**config.mk**
```make
export PLATFORM = asap7
export DESIGN_NAME = fifo_push_arb
export DESIGN_NICKNAME = d
export VERILOG_FILES = /design/src/rtl/fifo_push_arb.sv
export SDC_FILE = /design/constraint.sdc
export NUM_CORES = 1
export LEC_CHECK = 0
export ABC_CLOCK_PERIOD_IN_PS = 280
export BUFFER_PORTS_ARGS = -buffer_cell BUFx2_ASAP7_75t_R
export CORE_ASPECT_RATIO = 1.2
export CORE_MARGIN = 1
export CORE_UTILIZATION = 35
export CORNER = BC
export DETAILED_ROUTE_END_ITERATION = 7
export GPL_TIMING_DRIVEN = 0
export MAX_ROUTING_LAYER = M5
export SYNTH_ARGS = -nofsm -noshare
export SYNTH_HDL_FRONTEND = slang
export SYNTH_SLANG_ARGS = --single-unit
```
**constraint.sdc**
```tcl
# times in ps, capacitances in fF
create_clock -name clk -period 280 [get_ports clk]
set_input_delay 56 -clock clk [delete_from_list [all_inputs] [get_ports clk]]
set_output_delay 56 -clock clk [all_outputs]
set_load 1 [all_outputs]
```
**src/rtl/fifo_push_arb.sv**
```systemverilog
// fifo_push_arb
//   Round-robin arbiter that shares one fifo_gen push port among N_REQ
//   producers. The forward path is purely combinational: the selected
//   requester's valid and data drive out_* in the same cycle. A burst lock
//   keeps one producer selected for up to MAX_BURST back-to-back beats, and a
//   hold register freezes the selection while the FIFO applies back-pressure.
//
// Ports
//   clk          clock
//   rst_n        asynchronous active-low reset
//   req_val      per-requester valid
//   req_rdy      per-requester ready (one-hot or zero)
//   req_data     requester i at bits [i*SIZE +: SIZE]
//   out_val      to FIFO in_val
//   out_rdy      from FIFO in_rdy
//   out_data     to FIFO in_data
//   out_src      index of the currently selected requester
//   lock_active  burst lock held (registered)
module fifo_push_arb #(
  parameter int N_REQ_IDX = 2,
  parameter int N_REQ     = 4,
  parameter int SIZE      = 4,
  parameter int MAX_BURST = 4
) (
  input  logic                    clk,
  input  logic                    rst_n,
  input  logic [N_REQ-1:0]        req_val,
  output logic [N_REQ-1:0]        req_rdy,
  input  logic [N_REQ*SIZE-1:0]   req_data,
  output logic                    out_val,
  input  logic                    out_rdy,
  output logic [SIZE-1:0]         out_data,
  output logic [N_REQ_IDX-1:0]    out_src,
  output logic                    lock_active
);

  // beat_cnt must be able to represent MAX_BURST itself
  localparam int CW = $clog2(MAX_BURST + 1);
  localparam logic [CW-1:0] MAX_CNT = CW'(MAX_BURST);

  typedef enum logic {IDLE, LOCKED} state_t;

  state_t                 state_reg;
  logic [N_REQ_IDX-1:0]   rr_ptr_reg;
  logic [N_REQ_IDX-1:0]   owner_reg;
  logic [N_REQ_IDX-1:0]   hold_id_reg;
  logic [CW-1:0]          beat_cnt_reg;
  logic                   hold_reg;
  logic                   lock_active_reg;

  logic [SIZE-1:0]        data_arr [N_REQ];
  logic [N_REQ_IDX-1:0]   rr_sel;
  logic [N_REQ_IDX-1:0]   sel;
  logic [CW-1:0]          beat_inc;
  logic                   owner_valid;
  logic                   release_lock;
  logic                   xfer;

  generate
    for (genvar gi = 0; gi < N_REQ; gi++) begin : g_req
      assign data_arr[gi] = req_data[gi*SIZE +: SIZE];
      assign req_rdy[gi]  = rst_n && out_rdy && req_val[gi] &&
                            (sel == N_REQ_IDX'(gi));
    end
  endgenerate

  // Circular search from rr_ptr_reg; iterating from the far end downward lets
  // the nearest valid requester win. With no requester valid rr_sel stays at
  // rr_ptr_reg, whose valid is 0, so out_val is 0.
  always_comb begin
    rr_sel = rr_ptr_reg;
    for (int k = N_REQ - 1; k >= 0; k--) begin
      if (req_val[rr_ptr_reg + N_REQ_IDX'(k)]) begin
        rr_sel = rr_ptr_reg + N_REQ_IDX'(k);
      end
    end
  end

  assign owner_valid  = req_val[owner_reg];
  // Owner went quiet with nothing stalled: drop the lock this very cycle so
  // round-robin can pick a new winner without a bubble.
  assign release_lock = (state_reg == LOCKED) && !hold_reg && !owner_valid;

  always_comb begin
    if (hold_reg) begin
      sel = hold_id_reg;
    end else if ((state_reg == LOCKED) && owner_valid) begin
      sel = owner_reg;
    end else begin
      sel = rr_sel;
    end
  end

  assign out_val     = rst_n && req_val[sel];
  assign out_data    = data_arr[sel];
  assign out_src     = sel;
  assign xfer        = out_val && out_rdy;
  assign beat_inc    = beat_cnt_reg + CW'(1);
  assign lock_active = lock_active_reg;

  always_ff @(posedge clk or negedge rst_n) begin
    if (!rst_n) begin
      state_reg       <= IDLE;
      rr_ptr_reg      <= '0;
      owner_reg       <= '0;
      hold_id_reg     <= '0;
      beat_cnt_reg    <= '0;
      hold_reg        <= 1'b0;
      lock_active_reg <= 1'b0;
    end else begin
      // A stalled beat pins the selection until it transfers
      hold_reg    <= out_val && !out_rdy;
      hold_id_reg <= sel;

      if ((state_reg == LOCKED) && !release_lock) begin
        // Inside a lock the selection is the owner, so any transfer is its beat
        if (xfer) begin
          if (beat_inc == MAX_CNT) begin
            state_reg       <= IDLE;
            lock_active_reg <= 1'b0;
            beat_cnt_reg    <= '0;
          end else begin
            beat_cnt_reg <= beat_inc;
          end
        end
      end else begin
        // Idle, or a lock released this cycle: arbitrate as round-robin
        if (xfer) begin
          rr_ptr_reg <= sel + 1'b1;
          if (MAX_BURST > 1) begin
            state_reg       <= LOCKED;
            lock_active_reg <= 1'b1;
            owner_reg       <= sel;
            beat_cnt_reg    <= CW'(1);
          end else begin
            state_reg       <= IDLE;
            lock_active_reg <= 1'b0;
          end
        end else begin
          state_reg       <= IDLE;
          lock_active_reg <= 1'b0;
          beat_cnt_reg    <= '0;
        end
      end
    end
  end

endmodule

```
# Word level (Yosys, flattened, before mapping)
# Cells that the tools add are included.
[op_classes]
add_sub_neg = 5
multipliers = 0
div_mod_pow = 0
magnitude_cmp = 7
n_eq_ne = 6
shifts = 0
mux = 29
bitwise = 2
n_reduce_logical = 23
[op_table]
columns = ["operator", "n"]
rows = [
  ["$lt A2 B3 Y1 const B", 6],
  ["$logic_and A1 B1 Y1", 16],
  ["$bmux W1 S2", 6],
  ["$mux W2", 6],
  ["$mux W1", 11],
  ["$mux W3", 3],
  ["$bmux W4 S2", 1],
  ["$mux W4", 2],
  ["$add A2 B1 Y2 const B", 2],
  ["$add A2 B2 Y2 const B", 2],
  ["$eq A2 B2 Y1 const B", 2],
  ["$logic_not A1 Y1", 4],
  ["$reduce_and A2 Y1", 2],
  ["$add A3 B1 Y3 const B", 1],
  ["$eq A3 B3 Y1 const B", 1],
  ["$ge A3 B3 Y1 const B", 1],
  ["$not A2 Y3", 1],
  ["$eq A2 B1 Y1 const B", 1],
  ["$logic_not A2 Y1", 1],
  ["$ne A2 B1 Y1 const B", 1],
  ["$ne A2 B2 Y1 const B", 1],
  ["$not A1 Y1", 1],
]
[totals]
reg_bits = 11
latch_bits = 0
ram_bits = 0
mem_bits_ro = 0
in_bits = 23
out_inout_bits = 12
elab_cells = 78
memories = 0

# Logic depth before layout (Yosys ltp)
# Gate-level depths: netlist (run 1).
[logic_depth]
depth_word = 15
ltp_mapped = 11

# Least setup slack after synthesis (run 1)
# Ideal clock, no wire load.
[synth_path]
path_kind = "input port to output port"
start = "in req_val[2]"
end = "out out_data[0]"
arrival_ps = 247.0
slack_ps = -23.0
stages = 10
n_path_buf = 2
cell_sequence = "BUFx2 > AO21x1 > AO222x2 > OAI22x1 > AO21x1 > INVx2 > BUFx2 > AND2x2 > OR3x1 > OA21x2"
[synth_between]
elab_chain_cells = 12
[synth_lines]
columns = ["element", "line", "text"]
rows = [
  ["from (decl)", "27", "input logic [N_REQ-1:0] req_val,"],
  ["$bmux W1 S2", "73", "if (req_val[rr_ptr_reg + N_REQ_IDX'(k)]) begin"],
  ["$mux W1 (implied by the code)", "73", ""],
  ["$mux W2 (4 in a row)", "73", ""],
  ["$mux W2 *", "87", "end else if ((state_reg == LOCKED) && owner_valid) begin"],
  ["$mux W2 *", "85", "if (hold_reg) begin"],
  ["via out_src[1]", "33", "output logic [N_REQ_IDX-1:0] out_src,"],
  ["$not A2 Y3 (implied by the code) *", "95", "assign out_data = data_arr[sel];"],
  ["$bmux W4 S2 *", "95", ""],
  ["$mux W4 (implied by the code) * (2 in a row)", "95", ""],
  ["to (decl)", "32", "output logic [SIZE-1:0] out_data,"],
]
# The timed path passes the listed nets; every way through them passes the cells marked *. The select of a mux whose other input is x is not followed.

# Worst setup path after layout (run 1)
[layout_path]
start = "reg owner_reg[1]"
end = "out out_data[2]"
[layout_between]
elab_chain_cells = 9
[layout_lines]
columns = ["element", "line", "text"]
rows = [
  ["from (decl)", "45", "logic [N_REQ_IDX-1:0] owner_reg;"],
  ["from (signal assigned)", "133", "owner_reg <= sel;"],
  ["$bmux W1 S2", "79", "assign owner_valid = req_val[owner_reg];"],
  ["$mux W1 (implied by the code)", "79", ""],
  ["$logic_and A1 B1 Y1", "87", ""],
  ["$mux W2 *", "87", ""],
  ["$mux W2 *", "85", ""],
  ["$not A2 Y3 (implied by the code) *", "95", ""],
  ["$bmux W4 S2 *", "95", ""],
  ["$mux W4 (implied by the code) * (2 in a row)", "95", ""],
]
# Every way passes the cells marked *; elsewhere a longest branch is shown, timed or not. The select of a mux whose other input is x is not followed.

==> out/summary.txt, run 1 <==
status: complete, but fails checks
failing checks: negative setup slack
Worst Setup Start Kind: flop
MaxCap Viol Count: 0
global-route wire length before repair: 541 microns
Relative slew margins: 0.864
die area: 74.1 sq um
Via density: 5.47
Max clock buf depth: 2
area delta synth->final: 47.9%
Yosys warning total: 1
Final Cell Area: 22.6 sq um
worst setup margin: -43.3 ps
CTS buffer count: 3
Arr. time, crit path: 267 ps
hold buffer count at cts: 0
worst path required time: 224 ps
GRT overflow: 0
Routability Congestion: 0.519
Synth Register Bits: 11
share of the synthesized area in the top cell type: 0.273
total core area: 42.1 sq um
Post-Route WL: 343 microns
Hold Path Class: primary input to async pin
IO Port Bufs: 31
post-layout net count: 216
Die Y: 9.23 microns
max reg flops: 3
sequence of cells on the critical path: AND2x2, AO21x2, AO222x2, OAI22x1, AO21x2, INVx3, BUFx6f, AND2x4, OR3x1, OA21x2, BUFx3
Synth area leader: DFFASRHQNx1
Final setup viols: 17
# H-tree levels: 1
P_leak: 0.0135 uW
Worst path slowest cell: DFFASRHQNx1
WHS: 29.0 ps
final core utilization: 0.536
layout cell share with drive strength beyond 1: 0.594
slew of the pin with the lowest slew margin: 43.6 ps
CP Capture Type: output pin
pre-CTS WS: -48.2 ps
antenna viol nets, final: 0
FF-to-FF Start: owner_reg[1]$_DFFE_PN0P_
RSZ-0062 raised after global routing: yes
root buf cell: BUFx2
power per cell area: 35,300 nW/um^2
clk_skew: 1.80 ps
vias in the first global route: 1,302
area of the mapped netlist: 15.3 sq um
Clock Latency Late Sink: 29 ps
Max Slew Vio Count: 0
final hold vios: 0
Synth area leaders: DFFASRHQNx1 (27%), AND2x2 (13%), AO21x1 (8.0%)
DR vias: 1,334
CTS tree: done
Detailed Place HPWL: 270 microns
Chip Width: 8.03 microns
CP dominant cell by count: AO21x2
initial cell density of the core: 0.363
WL per Instance: 1.41 microns
crit-path max FO: 5
most common cell in the netlist: AND2x2
Mapped Cells: 127
TritonCTS Sinks: 11
Total Routing Usage GR: 0.0724
synth cell count leaders: AND2x2 (23), AO21x1 (14), INVx1 (12)
Area after DPL: 20.1 sq um
beginning of the critical path: owner_reg[1]$_DFFE_PN0P_
CTS clk-pin slew, worst paths: 15 ps
# DRC: 0
Reg2Reg Capture Point: beat_cnt_reg[2]$_DFFE_PN0P_
reg2reg setup slack: -11 ps
largest net degree at the start of global routing: 15
Achievable Freq: 3090 MHz
critical path depth in cells: 11
Iteration-0 DRC Markers: 24
drt first pass iters: 3
Post-Syn Area per Cell: 0.120 sq um
ys flop type: DFFASRHQNx1
Synth cell types: 30
final period utilization: 1.15
asr flop ratio synth: 1.00
delay of the slowest critical-path stage: 51 ps
Seq/Total Area, Yosys: 0.273
FF-to-FF path depth: 12
io pins: 35
Pwr Total: 797 uW
Buf+Inv Stages, Crit Path: 3
Tmin final: 323 ps
critical path type: flop to output pin
CP delay by family, top: compound AO/OA/AOI/OAI gates
number of diodes: 0
maximum vdd drop: 4830 uV
Cell Rows: 26
[final cells by class]
cell class	instances	area, sq um
inverters	14	0.729
well taps	52	1.52
multi-input cells	94	10.3
fillers	229	19.5
plain buffers	7	0.933
repair buffers	51	4.17
tie cells	11	0.481
flip-flops and latches	11	4.17
clock buffers	4	0.292
[cells by family (layout without fill, tap and decap cells)]
kind of cell    Yosys count  count (layout)  share of synthesized area
buf+inv                  21              76                     0.0917
compound gates           38              38                      0.294
simple gates             54              54                      0.317
flops                    11              11                      0.273
other cells               1              11                    0.00287
xor+xnor                  2               2                     0.0210
[worst reg2reg max path, delay by kind of cell, from the launching register on]
kind,cells,stage delay [ps]
flip-flops,1,51
AO/OA/AOI/OAI,6,133
buffers and inverters,3,36
AND/OR/NAND/NOR,3,57
[worst max path at each step]
stage                        endpoint  slack [ps]
final                     out_data[2]         -43
after global routing      out_data[3]         -51
after global placement    out_data[0]         -48
after detailed placement  out_data[0]         -48
after CTS                 out_data[0]         -45
after floorplan           out_data[0]         -13
[metal layers]
metal  vias up  track usage  wire length, microns
M1         555            -                     -
M2         684        0.107                   122
M3          61        0.119                   176
M4          34      0.00826                    13
M5           0       0.0361                    30
M6           0            -                     0
M7           -            -                     0
[layout by cell type (no fill, tap or decap), drive strengths merged]
cell type / instances
OAI22: 2
AND3: 6
NOR2: 8
AND4: 3
OR2: 2
TIEHI: 11
AND2: 23
OR3: 7
INV: 14
DFFASRHQN: 11
AO22: 1
AO21: 17
NAND2: 4
AO31: 1
BUF: 62
AOI21: 1
OA21: 6
XNOR2: 2
AO222: 1
OA221: 1
AO221: 2
NOR3: 1
OA22: 2
AOI221: 1
AOI22: 1
OA211: 2
[repair_timing]
action,4_1_cts,5_1_grt
pin swaps,4,10
gates cloned,2,0
setup buffers,10,8
resized for setup,10,10
endpoints found under the setup margin,18,12
[per-stage QoR]
stage | cells | setup TNS, ps
floorplan | 137 | -72.2
global route | 244 | -486
detailed placement | 220 | -441
CTS | 236 | -333
finish | 244 | -359
global placement | 220 | -429
[report_power, final]
part | switching (uW) | leakage [uW] | internal [uW]
Sequential | 21.5 | 0.00123 | 87.1
Clock | 19.0 | 0.000174 | 18.9
Combinational | 264 | 0.0121 | 386
Total | 305 | 0.0135 | 492
No activity file was read; power rests on OpenSTA's default activity.
==> inputs of run 2 (changes only) <==
Settings changed: MAX_ROUTING_LAYER M5 to not set, PLACE_DENSITY set to 0.67, SETUP_SLACK_MARGIN set to 5.0.
==> run 2 against run 1 <==
The run still ends with negative setup slack unresolved. Combinational power increased by 11%. Setup slack got worse by 1.5 ps. Count of clock-buffer cells in the layout unchanged. Clock skew increased by 0.060 ps. Via count increased by 2.8%. Sequential power about the same. Critical path type unchanged.
==> out/summary.txt, run 2 (same netlist as run 1, synthesis figures left out) <==
status: complete, but fails checks
failing checks: negative setup slack
# DRC: 0 (unchanged)
Relative slew margins: 0.872 (+0.00802)
Arr. time, crit path: 269 ps (+2 ps)
Detailed Place HPWL: 271 microns (+0.37%)
most frequent cells in the layout: BUFx2 (28), BUFx3 (25), AND2x2 (14)
worst setup margin: -44.8 ps (-1.50 ps)
final hold vios: 0 (unchanged)
initial cell density of the core: 0.363 (unchanged)
CTS tree: done
critical path type: flop to output pin
root buf cell: BUFx2
Max clock buf depth: 2 (unchanged)
Worst Setup Start Kind: flop
max reg flops: 3 (unchanged)
post-layout net count: 219 (+1.4%)
Worst path slowest cell: DFFASRHQNx1
global-route wire length before repair: 584 microns (+7.9%)
area delta synth->final: 52.7%
GRT overflow: 0 (unchanged)
final core utilization: 0.554 (+0.0177)
Pwr Total: 865 uW (+8.6%)
FF-to-FF path depth: 12 (unchanged)
power per cell area: 37,100 nW/um^2 (+5.1%)
slew of the pin with the lowest slew margin: 41.1 ps (-2.57 ps)
die area: 74.1 sq um (unchanged)
worst path required time: 224 ps (about the same)
WL per Instance: 1.45 microns (+3.4%)
Max Slew Vio Count: 0 (unchanged)
most common cell after layout, fill and taps aside: BUFx2
vias in the first global route: 1,336 (+2.6%)
Cell Rows: 26 (unchanged)
Total Routing Usage GR: 0.0592 (-0.0131)
Reg2Reg Capture Point: beat_cnt_reg[0]$_DFFE_PN0P_
layout cell share with drive strength beyond 1: 0.595 (+0.00112)
Die Y: 9.23 microns (unchanged)
number of diodes: 0 (unchanged)
FF-to-FF Start: owner_reg[1]$_DFFE_PN0P_
Chip Width: 8.03 microns (unchanged)
Clock Latency Late Sink: 29 ps (about the same)
Final Cell Area: 23.3 sq um (+3.3%)
P_leak: 0.0143 uW (+6.2%)
Via density: 5.55 (+1.5%)
Hold Path Class: primary input to async pin
final period utilization: 1.16 (+0.00535)
TritonCTS Sinks: 11 (unchanged)
reg2reg setup slack: -10 ps (about the same)
antenna viol nets, final: 0 (unchanged)
WHS: 28.4 ps (-0.623 ps)
io pins: 35 (unchanged)
CTS clk-pin slew, worst paths: 14 ps (about the same)
CTS buffer count: 3 (unchanged)
clk_skew: 1.86 ps (+0.0600 ps)
Area after DPL: 20.1 sq um (unchanged)
Routability Congestion: 0.537 (+3.5%)
crit-path max FO: 5 (unchanged)
drt first pass iters: 2 (-1)
maximum vdd drop: 6040 uV (+25%)
delay of the slowest critical-path stage: 50 ps (about the same)
# H-tree levels: 1 (unchanged)
IO Port Bufs: 31 (unchanged)
Iteration-0 DRC Markers: 6 (-75%)
DR vias: 1,371 (+2.8%)
RSZ-0062 raised after global routing: yes
MaxCap Viol Count: 0 (unchanged)
Tmin final: 325 ps (+1.50 ps)
sequence of cells on the critical path: AND2x4, AO21x2, AO222x2, OAI22x1, AO21x2, INVx3, BUFx6f, AND2x4, AO21x1, OA21x2, BUFx3
CP Capture Type: output pin
Achievable Freq: 3080 MHz (-0.46%)
Post-Route WL: 359 microns (+4.7%)
largest net degree at the start of global routing: 15 (unchanged)
total core area: 42.1 sq um (unchanged)
hold buffer count at cts: 0 (unchanged)
Final setup viols: 19 (+2)
[run 2: changes by cell type in the layout (fill, tap and decap cells not counted), sizes merged]
cell / before / now
BUF: 62 / 65
[run 2: what timing repair did]
| item | in CTS | in global routing |
|---|---|---|
| endpoints found under the setup margin | 18 | 19 |
| gates cloned | 2 | 0 |
| endpoints found under the hold margin | 0 | 0 |
| setup buffers | 15 | 6 |
| gates resized for setup | 26 | 3 |
| pin swaps | 12 | 16 |
[run 2: routing by layer]
layer	track usage	part of all wire	wire length, microns	vias to the layer above
M1	-	-	-	561
M6	0	0	0	0
M4	0.0154	0.084	30	14
M3	0.134	0.55	196	75
M2	0.120	0.35	124	721
M7	0	0	0	-
M5	0.0143	0.022	8	0
[run 2: through the flow]
stage	setup slack [ps]	TNS, ps	cells
after floorplan	-13.5	-72.2	137
after global placement	-46.8	-426	220
after detailed placement	-48.3	-452	220
after CTS	-43.5	-306	241
after global routing	-51.4	-510	247
final	-44.8	-389	247
[run 2: critical path: cells and delay by family (launching register included)]
kind                   cells  cell delay (ps)
DFF                        1               50
AOI/OAI and AO/OA          6              117
and+or+nand+nor            2               33
buffers and inverters      3               37
[run 2: worst max-delay path by stage]
stage	start	end	slack [ps]
after global routing	owner_reg[1]$_DFFE_PN0P_	out_data[2]	-51
after CTS	owner_reg[1]$_DFFE_PN0P_	out_data[0]	-43
final	owner_reg[1]$_DFFE_PN0P_	out_data[2]	-45
after floorplan	req_val[1]	out_data[0]	-13
after global placement	req_val[0]	out_data[0]	-47
after detailed placement	req_val[0]	out_data[0]	-48
[run 2: report_power, final]
| part | internal (uW) | leakage, uW | switching, uW | total (uW) |
|---|---|---|---|---|
| combinational | 439 | 0.0129 | 280 | 719 |
| clock | 18.9 | 0.000174 | 18.8 | 37.7 |
| sequential | 87.1 | 0.00123 | 21.5 | 109 |
[run 2: final cells by class]
cell class | instances | area [sq um]
tie cells | 11 | 0.481
multi-input cells | 94 | 10.3
well taps | 52 | 1.52
plain buffers | 7 | 0.933
fillers | 229 | 18.8
inverters | 14 | 0.729
repair buffers | 54 | 4.87
flip-flops and latches | 11 | 4.17
clock buffers | 4 | 0.292
==> inputs of run 3 (changes only) <==
Settings changed: CELL_PAD_IN_SITES_DETAIL_PLACEMENT set to 1, CELL_PAD_IN_SITES_GLOBAL_PLACEMENT set to 1, PLACE_DENSITY 0.67 to 0.82.
==> run 3 against run 2 <==
The flow still finishes with violations (negative setup slack). Count of clock-buffer cells in the layout unchanged. Power decreased by 7.0%. Sequential cell count unchanged. Critical path depth unchanged. Highest routed layer unchanged.
==> out/summary.txt, run 3 (same netlist as run 1, synthesis figures left out) <==
critical path type: flop to output pin
pre-CTS WS: -49.2 ps (-0.954 ps)
sequence of cells on the critical path: AND2x2, AO21x2, AO222x2, OAI22x1, AO21x2, INVx3, BUFx6f, AND2x4, OR3x1, OA21x2, BUFx3
worst path required time: 224 ps (about the same)
Max clock buf depth: 2 (unchanged)
antenna viol nets, final: 0 (unchanged)
io pins: 35 (unchanged)
reg2reg setup slack: -8 ps (+2 ps)
root buf cell: BUFx2
status: complete, but fails checks
most frequent cells in the layout: BUFx2 (30), BUFx3 (22), AND2x2 (16)
max reg flops: 3 (unchanged)
Detailed Place HPWL: 306 microns (+13%)
M4 Use GR: 0.0171 (+0.00165)
layout cell share with drive strength beyond 1: 0.584 (-0.0107)
# H-tree levels: 1 (unchanged)
Routability Congestion: 0.477 (-11%)
# DRC: 0 (unchanged)
Relative slew margins: 0.866 (-0.00551)
CP dominant cell by count: AO21x2
Final Cell Area: 22.5 sq um (-3.6%)
most common cell after layout, fill and taps aside: BUFx2
CP delay by family, top: compound AO/OA/AOI/OAI gates
Tmin final: 327 ps (+2.10 ps)
Total Routing Usage GR: 0.0675 (+0.00825)
slew of the pin with the lowest slew margin: 42.8 ps (+1.76 ps)
crit-path max FO: 8 (+3)
Hold Path Class: primary input to async pin
Clock Latency Late Sink: 29 ps (about the same)
number of diodes: 0 (unchanged)
M2 usage: 0.119 (-0.00143)
Arr. time, crit path: 271 ps (+2 ps)
global routing's busiest layer: M3
Worst path slowest cell: DFFASRHQNx1
drt first pass iters: 4 (+2)
DR vias: 1,376 (+0.36%)
die area: 74.1 sq um (unchanged)
CTS clk-pin slew, worst paths: 14 ps (about the same)
Cell Rows: 26 (unchanged)
largest net degree at the start of global routing: 15 (unchanged)
P_leak: 0.0134 uW (-6.3%)
Die Y: 9.23 microns (unchanged)
WHS: 28.2 ps (-0.178 ps)
FF-to-FF Start: owner_reg[1]$_DFFE_PN0P_
RSZ-0062 raised after global routing: yes
MaxCap Viol Count: 0 (unchanged)
Area after DPL: 20.1 sq um (unchanged)
initial cell density of the core: 0.363 (unchanged)
failing checks: negative setup slack
TritonCTS Sinks: 11 (unchanged)
Iteration-0 DRC Markers: 28 (+22)
vias in the first global route: 1,383 (+3.5%)
CP Capture Type: output pin
Pwr Total: 804 uW (-7.0%)
Chip Width: 8.03 microns (unchanged)
delay of the slowest critical-path stage: 51 ps (about the same)
power per cell area: 35,800 nW/um^2 (-3.6%)
total core area: 42.1 sq um (unchanged)
Worst Setup Start Kind: flop
GRT overflow: 0 (unchanged)
final period utilization: 1.17 (+0.00750)
global-route wire length before repair: 643 microns (+10%)
IO Port Bufs: 31 (unchanged)
Final setup viols: 18 (-1)
maximum vdd drop: 5300 uV (-12%)
final hold vios: 0 (unchanged)
Achievable Freq: 3060 MHz (-0.64%)
Post-Route WL: 405 microns (+13%)
CTS tree: done
area delta synth->final: 47.3%
Max Slew Vio Count: 0 (unchanged)
post-layout net count: 214 (-2.3%)
Via density: 5.69 (+2.4%)
M3 global-route usage: 0.157 (+0.0229)
WL per Instance: 1.67 microns (+15%)
Reg2Reg Capture Point: rr_ptr_reg[1]$_DFFE_PN0P_
clk_skew: 1.54 ps (-0.314 ps)
FF-to-FF path depth: 12 (unchanged)
worst setup margin: -46.9 ps (-2.10 ps)
CTS buffer count: 3 (unchanged)
Buf+Inv Stages, Crit Path: 3 (unchanged)
[run 3: changes by cell type in the layout (fill, tap and decap cells not counted)]
cell,previous run,this run
AND2x2,14,16
INVx3,2,1
BUFx2,28,30
AND2x4,9,7
INVx2,1,2
BUFx3,25,22
BUFx6f,11,7
[run 3: how the worst max path moves through the flow]
stage                       end  slack [ps]  depth (start not counted)                startpoint
floorplan           out_data[0]         -13                         11                req_val[1]
global placement    out_data[0]         -46                         12                req_val[0]
detailed placement  out_data[0]         -49                         12                req_val[0]
CTS                 out_data[0]         -47                         11  owner_reg[1]$_DFFE_PN0P_
global route        out_data[1]         -54                         11  owner_reg[1]$_DFFE_PN0P_
finish              out_data[0]         -47                         11  owner_reg[1]$_DFFE_PN0P_
[run 3: timing repair]
action / CTS / global route
gates cloned: 0 / 0
endpoints found under the setup margin: 19 / 18
hold buffers: 0 / 0
hold endpoints to repair: 0 / 0
pin swaps: 11 / 16
gates resized for setup: 15 / 2
setup buffers: 11 / 7
[run 3: metal layers]
metal	wire (microns)	vias to the layer above
M3	219	66
M1	-	551
M5	26	0
M2	132	727
M7	0	-
M4	27	32
M6	0	0
[run 3: final cells by class]
class | instances | area, sq um
Inverter | 14 | 0.714
Timing Repair Buffer | 49 | 4.17
Fill cell | 319 | 19.6
Tap cell | 52 | 1.52
Tie cell | 11 | 0.481
Sequential cell | 11 | 4.17
Multi-Input combinational cell | 94 | 10.2
Buffer | 7 | 0.933
Clock buffer | 4 | 0.292
[run 3: stage by stage]
stage	setup TNS, ps	utilization	std cells
finish	-418	0.534	242
global route	-549	0.534	242
CTS	-346	0.518	235
detailed placement	-466	0.479	220
global placement	-415	0.479	220
floorplan	-72.2	-	137
[run 3: where the power goes]
part           switching (uW)  internal, uW
registers                21.8          87.1
clock network            18.7          18.9
logic                     269           389
total                     309           495
